`src/rtl/ll_walk_gen.sv`:
```
// ll_walk_gen: linked-list walker with a run-time programmable next-pointer table.
//
// A start pointer is accepted over start_vld/start_rdy. The walker emits the
// start pointer and every pointer reached through the next-table on the
// out_ptr valid/ready stream, flagging the final beat with out_last. A walk
// ends on NULL_PTR, on an out-of-range pointer (emitted as a terminal beat),
// or after MAX_HOPS beats, in which case sticky err_loop is raised.
//
// Ports:
//   clk, rst            clock (rising edge), async active-low reset
//   cfg_we/addr/next    next-table write port, any state, read-before-write
//   start_ptr/vld/rdy   walk request handshake
//   out_ptr/vld/rdy     visited-pointer stream, out_last marks final beat
//   busy                walk in progress
//   err_loop, err_clr   sticky loop-abort flag and its synchronous clear
module ll_walk_gen #(
  parameter int unsigned      PTR_W    = 8,
  parameter int unsigned      DEPTH    = 16,
  parameter int unsigned      AW       = $clog2(DEPTH),
  parameter int unsigned      MAX_HOPS = DEPTH,
  parameter logic [PTR_W-1:0] NULL_PTR = {PTR_W{1'b1}}
) (
  input  logic             clk,
  input  logic             rst,
  input  logic             cfg_we,
  input  logic [AW-1:0]    cfg_addr,
  input  logic [PTR_W-1:0] cfg_next,
  input  logic [PTR_W-1:0] start_ptr,
  input  logic             start_vld,
  output logic             start_rdy,
  output logic [PTR_W-1:0] out_ptr,
  output logic             out_ptr_vld,
  input  logic             out_ptr_rdy,
  output logic             out_last,
  output logic             busy,
  output logic             err_loop,
  input  logic             err_clr
);

  localparam int unsigned     HW       = $clog2(MAX_HOPS + 1);
  localparam logic [HW-1:0]   LAST_HOP = HW'(MAX_HOPS - 1);

  typedef enum logic {IDLE, WALK} state_t;

  state_t           r_state;
  state_t           w_state_nxt;
  logic [PTR_W-1:0] r_cur;
  logic [HW-1:0]    r_hop;
  logic             r_err;
  logic [PTR_W-1:0] r_tbl [DEPTH];

  logic             w_in_range;
  logic [PTR_W-1:0] w_nxt;
  logic             w_hop_last;
  logic             w_start_walk;
  logic             w_out_fire;
  logic             w_loop_abort;

  // Pointers at or above DEPTH have no table entry; they terminate the walk.
  assign w_in_range   = (r_cur[PTR_W-1:AW] == '0);
  assign w_nxt        = w_in_range ? r_tbl[r_cur[AW-1:0]] : NULL_PTR;
  assign w_hop_last   = (r_hop == LAST_HOP);
  assign w_start_walk = (r_state == IDLE) && start_vld && (start_ptr != NULL_PTR);
  assign w_out_fire   = (r_state == WALK) && out_ptr_rdy;
  // Cut by the hop limit while the list still continues.
  assign w_loop_abort = w_out_fire && w_hop_last && (w_nxt != NULL_PTR);
  assign err_loop     = r_err;

  always_ff @(posedge clk or negedge rst) begin
    if (!rst) begin
      r_state <= IDLE;
    end else begin
      r_state <= w_state_nxt;
    end
  end

  always_comb begin
    w_state_nxt = r_state;
    start_rdy   = 1'b0;
    out_ptr_vld = 1'b0;
    out_ptr     = '0;
    out_last    = 1'b0;
    busy        = 1'b0;
    unique case (r_state)
      IDLE: begin
        // Held low while in reset so no start is seen as accepted.
        start_rdy = rst;
        // A NULL start is consumed but keeps the walker idle.
        if (w_start_walk) begin
          w_state_nxt = WALK;
        end
      end
      WALK: begin
        busy        = 1'b1;
        out_ptr_vld = 1'b1;
        out_ptr     = r_cur;
        out_last    = (w_nxt == NULL_PTR) || w_hop_last;
        if (out_ptr_rdy && out_last) begin
          w_state_nxt = IDLE;
        end
      end
      default: w_state_nxt = IDLE;
    endcase
  end

  always_ff @(posedge clk or negedge rst) begin
    if (!rst) begin
      r_cur <= '0;
      r_hop <= '0;
      r_err <= 1'b0;
      for (int unsigned i = 0; i < DEPTH; i++) begin
        r_tbl[i] <= NULL_PTR;
      end
    end else begin
      // The lookup above reads the registered entry, so a same-cycle write
      // to the entry being followed only affects later lookups.
      if (cfg_we) begin
        r_tbl[cfg_addr] <= cfg_next;
      end

      if (w_start_walk) begin
        r_cur <= start_ptr;
        r_hop <= '0;
      end else if (w_out_fire && !out_last) begin
        r_cur <= w_nxt;
        r_hop <= r_hop + 1'b1;
      end

      if (err_clr) begin
        r_err <= 1'b0;
      end else if (w_loop_abort) begin
        r_err <= 1'b1;
      end
    end
  end

endmodule

```
`config.mk`:
```
export PLATFORM = ihp-sg13g2
export DESIGN_NAME = ll_walk_gen
export DESIGN_NICKNAME = d
export VERILOG_FILES = /design/src/rtl/ll_walk_gen.sv
export SDC_FILE = /design/constraint.sdc
export NUM_CORES = 1
export LEC_CHECK = 0
export ABC_AREA = 1
export BUFFER_PORTS_ARGS = -buffer_cell sg13g2_buf_2
export CAP_MARGIN = 30
export CORE_UTILIZATION = 23
export CTS_CLUSTER_SIZE = 4
export DETAILED_ROUTE_END_ITERATION = 10
export PLACE_DENSITY = 0.38
export SYNTH_ARGS = -nofsm -noshare
export SYNTH_HDL_FRONTEND = slang
export SYNTH_SLANG_ARGS = --single-unit
```
`constraint.sdc`:
```
create_clock -name clk -period 3.5 [get_ports clk]
set_input_delay 0.7 -clock clk [delete_from_list [all_inputs] [get_ports clk]]
set_output_delay 0.7 -clock clk [all_outputs]
set_load 0.005 [all_outputs]
```
## Word level (Yosys, flattened, before mapping)

Cells that the tools add are included.

| operators by class | value |
|---|---|
| shift-type cells | 0 |
| multipliers | 0 |
| multiplexer cells | 20 |
| bitwise operators | 3 |
| reduce and logical (&&, ||, !) cells | 13 |
| equality and inequality tests | 4 |
| $lt $le $gt $ge | 3 |
| divide/modulo/power cells | 0 |
| $add $sub $neg | 1 |

Operators with widths:

| kind | count |
|---|---|
| bitwise mux 128 bit | 1 |
| two-way mux 8 bit | 7 |
| binary-select mux 8 bit (select 4 bit) | 1 |
| demux 8 bit (select 4 bit) | 1 |
| != test 8 bit, second input constant | 2 |
| >= comparator 5 bit, second input constant | 2 |
| two-way mux 5 bit | 2 |
| NOT 4 -> 5 bit | 2 |
| == test 8 bit, second input constant | 1 |
| logical AND 1 bit | 8 |
| two-way mux 1 bit | 7 |
| adder 5 x 1 -> 5 bit, second input constant | 1 |
| == test 5 x 4 -> 1 bit, second input constant | 1 |
| < comparator 5 x 1 -> 1 bit, second input constant | 1 |
| logical NOT 4 bit | 1 |
| nonzero test 2 bit | 2 |
| case mux 1 bit (2 select lines) | 1 |
| logical NOT 1 bit | 1 |
| logical OR 1 bit | 1 |
| NOT 1 bit | 1 |

| storage, ports and cells | value |
|---|---|
| latch bits | 0 |
| memories kept | 0 |
| memory bits (writable) | 0 |
| output and inout port bits | 13 |
| logic and storage cells | 64 |
| flip-flop bits (word level) | 143 |
| input port bits | 26 |
| memory bits (read-only) | 0 |

## Longest topological paths before layout

Gate-level depths: netlist of the first run.

| logic depth | value |
|---|---|
| word-level depth | 12 |
| gate-level depth with buffers | 16 |
| depth with buffers taken out | 14 |

## Least setup slack after synthesis of the first run

OpenSTA, ideal clock, no wires.

| timing path | value |
|---|---|
| path kind | reg2out |
| start point | register r_cur[2] |
| end point | output port out_last |
| arrival time | 1.052 ns |
| slack | 1.748 ns |
| cell stages (with the launch flop) | 14 |
| buffers on the path | 3 |
| cells stage by stage | dfrbpq_1 -> buf_16 -> buf_16 -> buf_16 -> nand2_2 -> nand3_1 -> nand3_1 -> nand3_1 -> nand3_1 -> nand2_2 -> nor2_2 -> nand2_2 -> nand2_1 -> and2_1 |

| between the ends | value |
|---|---|
| longest elaborated chain between the ends | 8 |

Ends and longest elaborated chain:

| element | RTL line | RTL |
|---|---|---|
| start, declared | 47 | `logic [PTR_W-1:0] r_cur;` |
| start signal, assigned | 122 | `r_cur <= start_ptr;` |
| start signal, assigned | 125 | `r_cur <= w_nxt;` |
| NOT 4 -> 5 bit (not written as such) | 61 | `assign w_nxt = w_in_range ? r_tbl[r_cur[AW-1:0]] : NULL_PTR;` |
| binary-select mux 8 bit (select 4 bit) | 61 |  |
| two-way mux 8 bit (not written as such) (2 in a row) | 61 |  |
| two-way mux 8 bit | 61 |  |
| == test 8 bit | 97 | `out_last = (w_nxt == NULL_PTR) \|\| w_hop_last;` |
| logical OR 1 bit | 97 |  |
| two-way mux 1 bit | 84 | `unique case (r_state)` |
| end, declared | 34 | `output logic out_last,` |

No other way between the ends. The select of a mux whose other input is x is not followed.

## Final worst setup path of the first run

Ends and elaborated chain as after synthesis.

==> results of run 1 <==
[cell usage after synthesis, types with 3 or more instances]
| cell | n |
|---|---|
| sg13g2_nor2b_1 | 4 |
| sg13g2_buf_1 | 40 |
| sg13g2_nand2b_1 | 24 |
| sg13g2_o21ai_1 | 117 |
| sg13g2_a21oi_1 | 33 |
| sg13g2_nor2_1 | 32 |
| sg13g2_nand2_2 | 41 |
| sg13g2_buf_8 | 7 |
| sg13g2_a21oi_2 | 4 |
| sg13g2_nand3_1 | 116 |
| sg13g2_buf_4 | 8 |
| sg13g2_buf_2 | 6 |
| sg13g2_dfrbpq_1 | 143 |
| sg13g2_inv_1 | 42 |
| sg13g2_nor3_1 | 3 |
| sg13g2_nand2_1 | 240 |
| sg13g2_buf_16 | 5 |
[power breakdown]
| part | total [mW] | switching [mW] | internal, mW |
|---|---|---|---|
| logic | 1.43 | 0.911 | 0.518 |
| clock network | 1.98 | 0.615 | 1.37 |
| registers | 2.87 | 0.180 | 2.69 |
[final cells by class]
cell class | count | area (um^2) | share of cell area
clock buffer | 49 | 1504 | 0.09782
clock inverter | 15 | 81.65 | 0.005310
inverter | 45 | 288.5 | 0.01876
multi-input combinational | 626 | 5320 | 0.3460
sequential | 143 | 7005 | 0.4556
timing repair buffer | 152 | 1178 | 0.07658
[kinds of logic after synthesis]
group | after synthesis | share of synthesized area
AND/OR/NAND/NOR | 472 | 0.2897
AO/OA/AOI/OAI | 154 | 0.1054
flip-flops | 143 | 0.5202
buffers and inverters | 111 | 0.08475
[registers in the layout, indices dropped and copies added (netlist names)]
name      cells
r_cur         8
r_tbl       128
r_state       1
r_hop         5
err_loop      1
[layer usage]
metal,part of all wire,global-route usage,vias up
Metal1,-,-,3276
Metal2,0.50,0.1319,3031
Metal3,0.49,0.1016,46
Metal4,0.012,0,0
Metal5,0,0,-
[worst max-delay path, delay by kind of cell (launching register included)]
family                 cells  cell delay, ps
buffers and inverters      4             710
and+or+nand+nor           10             910
DFF                        1             360
[per-stage QoR]
| step | hold slack, ps | power [mW] | util |
|---|---|---|---|
| 2_1_floorplan | 261.7 | 3.998 | - |
| 3_3_place_gp | 277.2 | 4.357 | 0.2399 |
| 3_5_place_dp | 276.4 | 4.331 | 0.2399 |
| 4_1_cts | 284.5 | 6.331 | 0.2674 |
| 5_1_grt | 300.1 | 6.623 | 0.2674 |
| 6_report | 281.6 | 6.286 | 0.2674 |
[path summary, 6_finish.rpt]
kind,to,slack (ps)
worst max-delay path,out_last,450
worst min register to register,r_hop[4],280
worst max register to register,r_cur[0],1000
max in group asynchronous,r_tbl[121],1820
min in group asynchronous,r_tbl[76],660
worst min-delay path,r_hop[4],280
==> results.toml, run 1 <==
[synthesis]
synth.yosys.warnings = 1
synth_seq_cells = 143
post-synth-top-area-fraction = 0.5202
syn-cell-area_mm2 = 0.01347
post_synth_inst_count = 880
synth.distinct_cells = 28
netlist_top_cells_area = "sg13g2_dfrbpq_1 (52%), sg13g2_nand2_1 (13%), sg13g2_o21ai_1 (7.9%)"
syn_avg_cell_area_um2 = 15.30
postSynth.topFlopCell = "sg13g2_dfrbpq_1"
mappedNetlistNets = 906
synth_sequential_area_ratio = 0.5202
synth_top_cell_by_area = "sg13g2_dfrbpq_1"

[layout]
num_antenna_cells = 0
layout.cell_area.non_filler_mm2 = 0.01538
mostFrequentLayoutCells = "sg13g2_nand2_1 (240), sg13g2_dfrbpq_1 (143), sg13g2_o21ai_1 (117)"
layout.cells.non_filler = 1030
fillers = 4014
most_frequent_standard_cell_in_the_layout_excluding_fill_and_tap_cells = "sg13g2_nand2_1"
layout-drive-gt1-share = 0.1379
finalNetCount = 1043
area_delta_synth_final_pct = 14.19

[power_and_ir_drop]
power.density_mw_per_mm2 = 408.8
ir_worst_vdd_mv = 16.37
power_leakage_nw = 2697

[hold_path]
worst_hold_startpoint = "r_hop[4]"
worst_hold_path_type = "flop to flop"
whs_path_cells = 1

[routing]
route.metal4.wl_um = 404
vias = 6353
final_antenna_net_count = 0
via_per_inst = 6.168
postRouteWirelength_mm = 32.86
routedWlPerCell_um = 31.90
metal3_length_mm = 15.97
drt_iter0_markers = 326
wirelength_metal2_mm = 16.49
drt_first_pass_iters = 4
remaining_drc_errors = 0

[floorplan]
ios = 39
nWellTaps = 0
chipHeight_um = 277.0
placement_rows = 63
core_region_area_mm2 = 0.05750
die_outline_area_mm2 = 0.07671
initial_utilization = 0.2342
die_x_um = 277.0

[timing]
timing.final.crit_share = 0.8711
setup_repair_after_global_routing_missed_its_margin = "no"
final_period_minus_worst_setup_slack_ps = 3049
finalSetupViolCount = 0
hold_viol_final = 0
tns_ps = 0
finClkSkew_ps = 14.02
tightestPinTransition_ps = 447.9
final.setup.worst_slack_ps = 451.0
max_slew_margin = 0.8214
drv_fanout = 1
fmax_mhz = 328.0
final-max-slew-violation-count = 0

[worst_setup_path]
slowest_stage = "sg13g2_dfrbpq_1"
worst_ep_arrival_time_ps = 2350
cp.required_ps = 2800
rr_startpoint = "r_cur[2]"
crit_path_start = "r_cur[2]"
setup.worst_path.end_class = "output pin"
cp_common_cell = "sg13g2_nand3_1"
worst_path_largest_cell_delay_ps = 360
path_cells = "buf_1 -> buf_1 -> buf_1 -> nand2_1 -> nand3_1 -> nand3_1 -> nand3_1 -> nand3_1 -> nand2_2 -> nor2_2 -> nand2_2 -> nand2_1 -> and2_1 -> buf_2"
worst-setup-path-type = "flop to output pin"
worst_setup_path_start_kind = "flop"
crit_path_max_fanout = 8
r2r_cells = 16

[cts]
cts_inserted_buffers = 49
cts_post_setup_buffers_inserted = 0
clkSinkCount = 143
tritoncts = "done"
ctsHoldBuffers = 0
ctsLongestPathBuffers = 3
clk-insertion-delay-late_ps = 370
cts-root-buf = "sg13g2_buf_8"
ctsResizeCount = 0
cts_max_level = 5
clkSlewWorstSetupHoldPaths_ps = 30

[placed_design]
dp_cells = 966
setup_ws_pre_cts_ps = 833.9
postPlaceCellArea_mm2 = 0.01379
finalWeightedCongestion = 0.4452
portBuffers = 38
dp_hpwl_mm = 25.32

[grt]
gr-usage-all-layers = 0.05773
antenna_found_initial = 0
first_global_vias = 6781
global_route_wire_length_before_repair_mm = 49.66
grt_start_max_net_pins = 17
global_route.overflow_total = 0

[status]
violations = "fanout limit"
run_status = "finished with violations"

[flow_run]
timing.max_cap.violations = 0
No activity file was read; power rests on OpenSTA's default activity.
==> run 2: changes to the inputs <==
- ABC_AREA: 1 -> unset
==> run 2 against run 1 <==
The flow still finishes with violations (fanout limit). Count of clock-buffer cells in the layout is the same. Non-clock buffer count decreased by 24. Die area down 3.3%. Flip-flop and latch count is the same. Utilization hardly changed. Synthesized cell count fell by 20%. Routed wire length decreased by 14%. Critical endpoint unchanged. Largest power group unchanged.
==> results.toml, run 2 <==
[status]
run_status = "finished with violations"
violations = "fanout limit"

[floorplan]
die_outline_area_mm2 = 0.07421
placement_rows = 62
ios = 39
initial_utilization = 0.2333
die_x_um = 272.4
chipHeight_um = 272.4
nWellTaps = 0
core_region_area_mm2 = 0.05557

[synthesis]
synth_top_cell_by_area = "sg13g2_dfrbpq_1"
syn_avg_cell_area_um2 = 18.52
mappedNetlistNets = 726
syn-cell-area_mm2 = 0.01296
synth_sequential_area_ratio = 0.5404
synth.distinct_cells = 31
yosysMostFrequentCell = "sg13g2_dfrbpq_1"
synth.yosys.warnings = 1
netlist_top_cells_area = "sg13g2_dfrbpq_1 (54%), sg13g2_o21ai_1 (9.6%), sg13g2_nand2_1 (7.8%)"
post-synth-top-area-fraction = 0.5404
post_synth_inst_count = 700
postSynth.topFlopCell = "sg13g2_dfrbpq_1"
synthTopCellsByCount = "sg13g2_dfrbpq_1 (143), sg13g2_nand2_1 (139), sg13g2_o21ai_1 (137)"
synth_seq_cells = 143

[worst_setup_path]
reg2reg_to = "r_cur[0]"
setup.worst_path.end_class = "output pin"
worst-setup-path-type = "flop to output pin"
rr_startpoint = "r_cur[0]"
r2r_cells = 8
worst_ep_arrival_time_ps = 2490
cp.depth = 9
reg2reg_slack_ps = 1090
crit_path_start = "r_cur[0]"
cp_num_buf_inv = 2
cp.required_ps = 2800
path_cells = "buf_1 -> mux4_1 -> mux2_1 -> or2_1 -> a221oi_1 -> nand4_1 -> a21o_1 -> a21oi_1 -> buf_2"
slowest_stage = "sg13g2_buf_1"
worst_path_dominant_cell_family = "compound AO/OA/AOI/OAI gates"
crit_path_max_fanout = 8
timing.critical_path.to = "out_last"
worst_path_largest_cell_delay_ps = 340
worst_setup_path_start_kind = "flop"

[cts]
cts_post_setup_buffers_inserted = 0
cts_max_level = 5
tritoncts = "done"
clkSlewWorstSetupHoldPaths_ps = 30
ctsLongestPathBuffers = 3
cts_inserted_buffers = 49
clk-insertion-delay-late_ps = 380
cts-root-buf = "sg13g2_buf_8"
ctsResizeCount = 0
ctsHoldBuffers = 0
clkSinkCount = 143

[power_and_ir_drop]
power.density_mw_per_mm2 = 407.9
power_leakage_nw = 2624
ir_worst_vdd_mv = 6.226

[layout]
mostFrequentLayoutCells = "sg13g2_dfrbpq_1 (143), sg13g2_nand2_1 (139), sg13g2_o21ai_1 (137)"
layout-drive-gt1-share = 0.1177
area_delta_synth_final_pct = 14.49
final-seq-area_mm2 = 0.007005
area_of_the_multi_input_gates_mm2 = 0.005211
largest_reg_flops = 128
num_antenna_cells = 0
finalNetCount = 837
fillers = 3800
registers.top_by_ff_count = "r_tbl"
most_frequent_standard_cell_in_the_layout_excluding_fill_and_tap_cells = "sg13g2_dfrbpq_1"
postLayoutCoreUtil = 0.2671
top_regs = "r_tbl: 128 flops, r_cur: 8 flops, r_hop: 5 flops"

[routing]
drt_first_pass_iters = 4
via_per_inst = 6.620
wirelength_metal2_mm = 14.48
postRouteWirelength_mm = 28.21
drt_iter0_markers = 240
metal3_length_mm = 13.48
remaining_drc_errors = 0
route.metal4.wl_um = 258
final_antenna_net_count = 0
routedWlPerCell_um = 34.24
vias = 5455

[grt]
global_route.overflow_total = 0
first_global_vias = 5868
grt_start_max_net_pins = 17
gr-usage-all-layers = 0.05106
antenna_found_initial = 0
global_route_wire_length_before_repair_mm = 42.84

[timing]
hold_viol_final = 0
tns_ps = 0
final-max-slew-violation-count = 0
timing.final.crit_share = 0.9100
finalSetupViolCount = 0
max_slew_margin = 0.8490
fmax_mhz = 314.0
finClkSkew_ps = 16.63
tightestPinTransition_ps = 378.6
drv_fanout = 1
setup_repair_after_global_routing_missed_its_margin = "no"
final_period_minus_worst_setup_slack_ps = 3185

[hold_path]
worst_hold_path_type = "flop to flop"

[placed_design]
finalWeightedCongestion = 0.4472
portBuffers = 38
dp_hpwl_mm = 21.59

[flow_run]
timing.max_cap.violations = 0
## run 2: changes by cell type in the layout (fill, tap and decap cells not counted), moves of 20 or more
cell / delta
sg13g2_nand3_1: -109
sg13g2_o21ai_1: +20
sg13g2_nand2_1: -101
sg13g2_mux4_1: +24
sg13g2_buf_1: -26
sg13g2_inv_1: -36
sg13g2_nand2_2: -40
sg13g2_mux2_1: +32
## run 2: logic make-up (layout without fill, tap and decap cells)
logic type / count (synthesis) / after routing / synth area share
AO/OA/AOI/OAI: 173 / 173 / 0.1272
buffers and inverters: 74 / 198 / 0.05766
flip-flops: 143 / 143 / 0.5404
multiplexers: 56 / 56 / 0.1153
AND/OR/NAND/NOR: 254 / 254 / 0.1594
## run 2: cell type report
cell class	count	area share
Inverter	6	0.002200
Clock buffer	49	0.1013
Clock inverter	15	0.005501
Sequential cell	143	0.4720
Timing Repair Buffer	128	0.06785
Multi-Input combinational cell	483	0.3511
## run 2: worst min-delay path by stage
stage	depth (start not counted)	slack (ps)	to	from
4_1_cts	2	280	r_tbl[59]	r_tbl[59]
2_1_floorplan	2	250	r_hop[4]	r_hop[4]
3_3_place_gp	2	270	r_tbl[33]	r_tbl[33]
5_1_grt	2	290	r_tbl[54]	r_tbl[54]
6_report	2	280	r_tbl[92]	r_tbl[92]
3_5_place_dp	2	280	r_tbl[79]	r_tbl[79]
## run 2: where the power goes
part	internal, mW	switching [mW]	total, mW
sequential	2.66	0.166	2.83
clock	1.37	0.601	1.97
combinational	0.651	0.603	1.25
total	4.68	1.37	6.05
## run 2: stage by stage
step	area [um^2]	std cells	power (mW)	worst slack, ps	hold slack (ps)
after global placement	13260	760	4.126	730.6	271.8
after detailed placement	13260	760	4.124	697.7	276.4
final	14840	824	6.054	314.9	281.5
after CTS	14840	824	6.108	292.3	283.6
after floorplan	12960	700	3.832	1391	248.6
after global routing	14840	824	6.330	86.32	292.3
## run 2: tightest hold or removal path, delay by kind of cell (launching register included)
kind	cells	cell delay, ps
DFF	1	170
AOI/OAI and AO/OA	1	40
and+or+nand+nor	1	30
## run 2: layer usage
metal   global-route usage  vias up  part of all wire
Metal2              0.1187     2618              0.51
Metal5                   0        -                 0
Metal4                   0        0            0.0091
Metal1                   -     2792                 -
Metal3             0.08814       45              0.48
==> run 3: changes to the inputs <==
- RECOVER_POWER: unset -> 100
==> run 3 against run 2 <==
The flow still finishes with violations (fanout limit). Combinational power is essentially flat. Fmax is essentially flat. Global-route usage is the same. Cell count is the same. Critical path depth is the same. Via count shrank 0.62%. Critical path type unchanged.
==> results.toml, run 3 (synthesis gave the netlist of run 2 again) <==
[grt]
gr-usage-all-layers = 0.05106
first_global_vias = 5868
grt_start_max_net_pins = 17
antenna_found_initial = 0
global_route_wire_length_before_repair_mm = 42.84
global_route.overflow_total = 0

[timing]
finalSetupViolCount = 0
finClkSkew_ps = 16.57
tns_ps = 0
tightestPinTransition_ps = 369.7
final-max-slew-violation-count = 0
drv_fanout = 1
final.setup.worst_slack_ps = 312.0
max_slew_margin = 0.8526
setup_repair_after_global_routing_missed_its_margin = "no"
hold_viol_final = 0
fmax_mhz = 313.7
final_period_minus_worst_setup_slack_ps = 3188
timing.final.crit_share = 0.9109

[layout]
num_antenna_cells = 0
layout-drive-gt1-share = 0.09587
most_frequent_standard_cell_in_the_layout_excluding_fill_and_tap_cells = "sg13g2_dfrbpq_1"
largest_reg_flops = 128
mostFrequentLayoutCells = "sg13g2_dfrbpq_1 (143), sg13g2_nand2_1 (139), sg13g2_o21ai_1 (137)"
finalNetCount = 837
area_delta_synth_final_pct = 14.23
registers.top_by_ff_count = "r_tbl"
top_regs = "r_tbl: 128 flops, r_cur: 8 flops, r_hop: 5 flops"

[cts]
ctsHoldBuffers = 0
clkSlewWorstSetupHoldPaths_ps = 30
cts_inserted_buffers = 49
tritoncts = "done"
cts-root-buf = "sg13g2_buf_8"
clkSinkCount = 143
cts_max_level = 5
cts_post_setup_buffers_inserted = 0
ctsLongestPathBuffers = 3
ctsResizeCount = 0
clk-insertion-delay-late_ps = 380

[worst_setup_path]
worst_setup_path_start_kind = "flop"
worst_ep_arrival_time_ps = 2490
path_cells = "buf_1 -> mux4_1 -> mux2_1 -> or2_1 -> a221oi_1 -> nand4_1 -> a21o_1 -> a21oi_1 -> buf_1"
crit_path_max_fanout = 8
setup.worst_path.end_class = "output pin"
worst_path_largest_cell_delay_ps = 330
cp.required_ps = 2800
slowest_stage = "sg13g2_buf_1"
cp_common_cell = "sg13g2_buf_1"
worst-setup-path-type = "flop to output pin"

[placed_design]
setup_ws_pre_cts_ps = 697.7
finalWeightedCongestion = 0.4472
dp_hpwl_mm = 21.59
portBuffers = 38

[routing]
drt_iter0_markers = 228
postRouteWirelength_mm = 28.18
vias = 5421
drt_first_pass_iters = 4
final_antenna_net_count = 0
routedWlPerCell_um = 34.20
route.metal4.wl_um = 317
metal3_length_mm = 13.45
via_per_inst = 6.579
remaining_drc_errors = 0
wirelength_metal2_mm = 14.41

[floorplan]
die_x_um = 272.4
die_outline_area_mm2 = 0.07421
placement_rows = 62
core_region_area_mm2 = 0.05557
ios = 39
initial_utilization = 0.2333
nWellTaps = 0
chipHeight_um = 272.4

[hold_path]
worst_hold_path_type = "flop to flop"

[status]
violations = "fanout limit"
run_status = "finished with violations"

[power_and_ir_drop]
power_leakage_nw = 2624
power.density_mw_per_mm2 = 407.6
ir_worst_vdd_mv = 6.220

[flow_run]
timing.max_cap.violations = 0
[run 3: cell types whose count changed in the layout (fill, tap and decap cells not counted)]
| cell | before | now |
|---|---|---|
| sg13g2_buf_2 | 43 | 25 |
| sg13g2_buf_1 | 85 | 103 |
[run 3: path summary, 6_finish.rpt]
path,from,endpoint,slack (ps),depth (start not counted)
min in group asynchronous,rst,r_tbl[1],640,1
worst max register to register,r_cur[0],r_cur[0],1060,8
worst min-delay path,r_tbl[59],r_tbl[59],280,2
worst min register to register,r_tbl[59],r_tbl[59],280,2
max in group asynchronous,rst,r_tbl[92],1600,6
worst max-delay path,r_cur[0],out_last,310,9
[run 3: layout make-up]
class                           instances  area [um^2]
Sequential cell                       143         7005
Inverter                                6        32.66
Multi-Input combinational cell        483         5211
Fill cell                            3807        40760
Clock inverter                         15        81.65
Clock buffer                           49         1504
Timing Repair Buffer                  128        974.3
[run 3: layer usage]
layer,track usage,vias to the layer above,part of all wire
Metal3,0.08814,33,0.48
Metal2,0.1187,2596,0.51
Metal1,-,2792,-
Metal4,0,0,0.011
Metal5,0,-,0
[run 3: power breakdown]
group / internal (mW) / switching, mW
logic: 0.638 / 0.599
registers: 2.66 / 0.165
clock network: 1.37 / 0.600
[run 3: worst max-delay path: cells and delay by family, from the launching register on]
| family | cells | cell delay [ps] |
|---|---|---|
| simple gates | 2 | 400 |
| flops | 1 | 300 |
| buf+inv | 2 | 420 |
| compound gates | 3 | 530 |
| mux | 2 | 470 |
[run 3: metrics by stage]
stage / area [um^2] / cells / hold WS (ps) / total power [mW] / util
global placement: 13260 / 760 / 271.8 / 4.126 / 0.2385
global route: 14810 / 824 / 292.3 / 6.317 / 0.2665
finish: 14810 / 824 / 281.6 / 6.036 / 0.2665
detailed placement: 13260 / 760 / 276.4 / 4.124 / 0.2385
CTS: 14840 / 824 / 283.6 / 6.108 / 0.2671
floorplan: 12960 / 700 / 248.6 / 3.832 / -
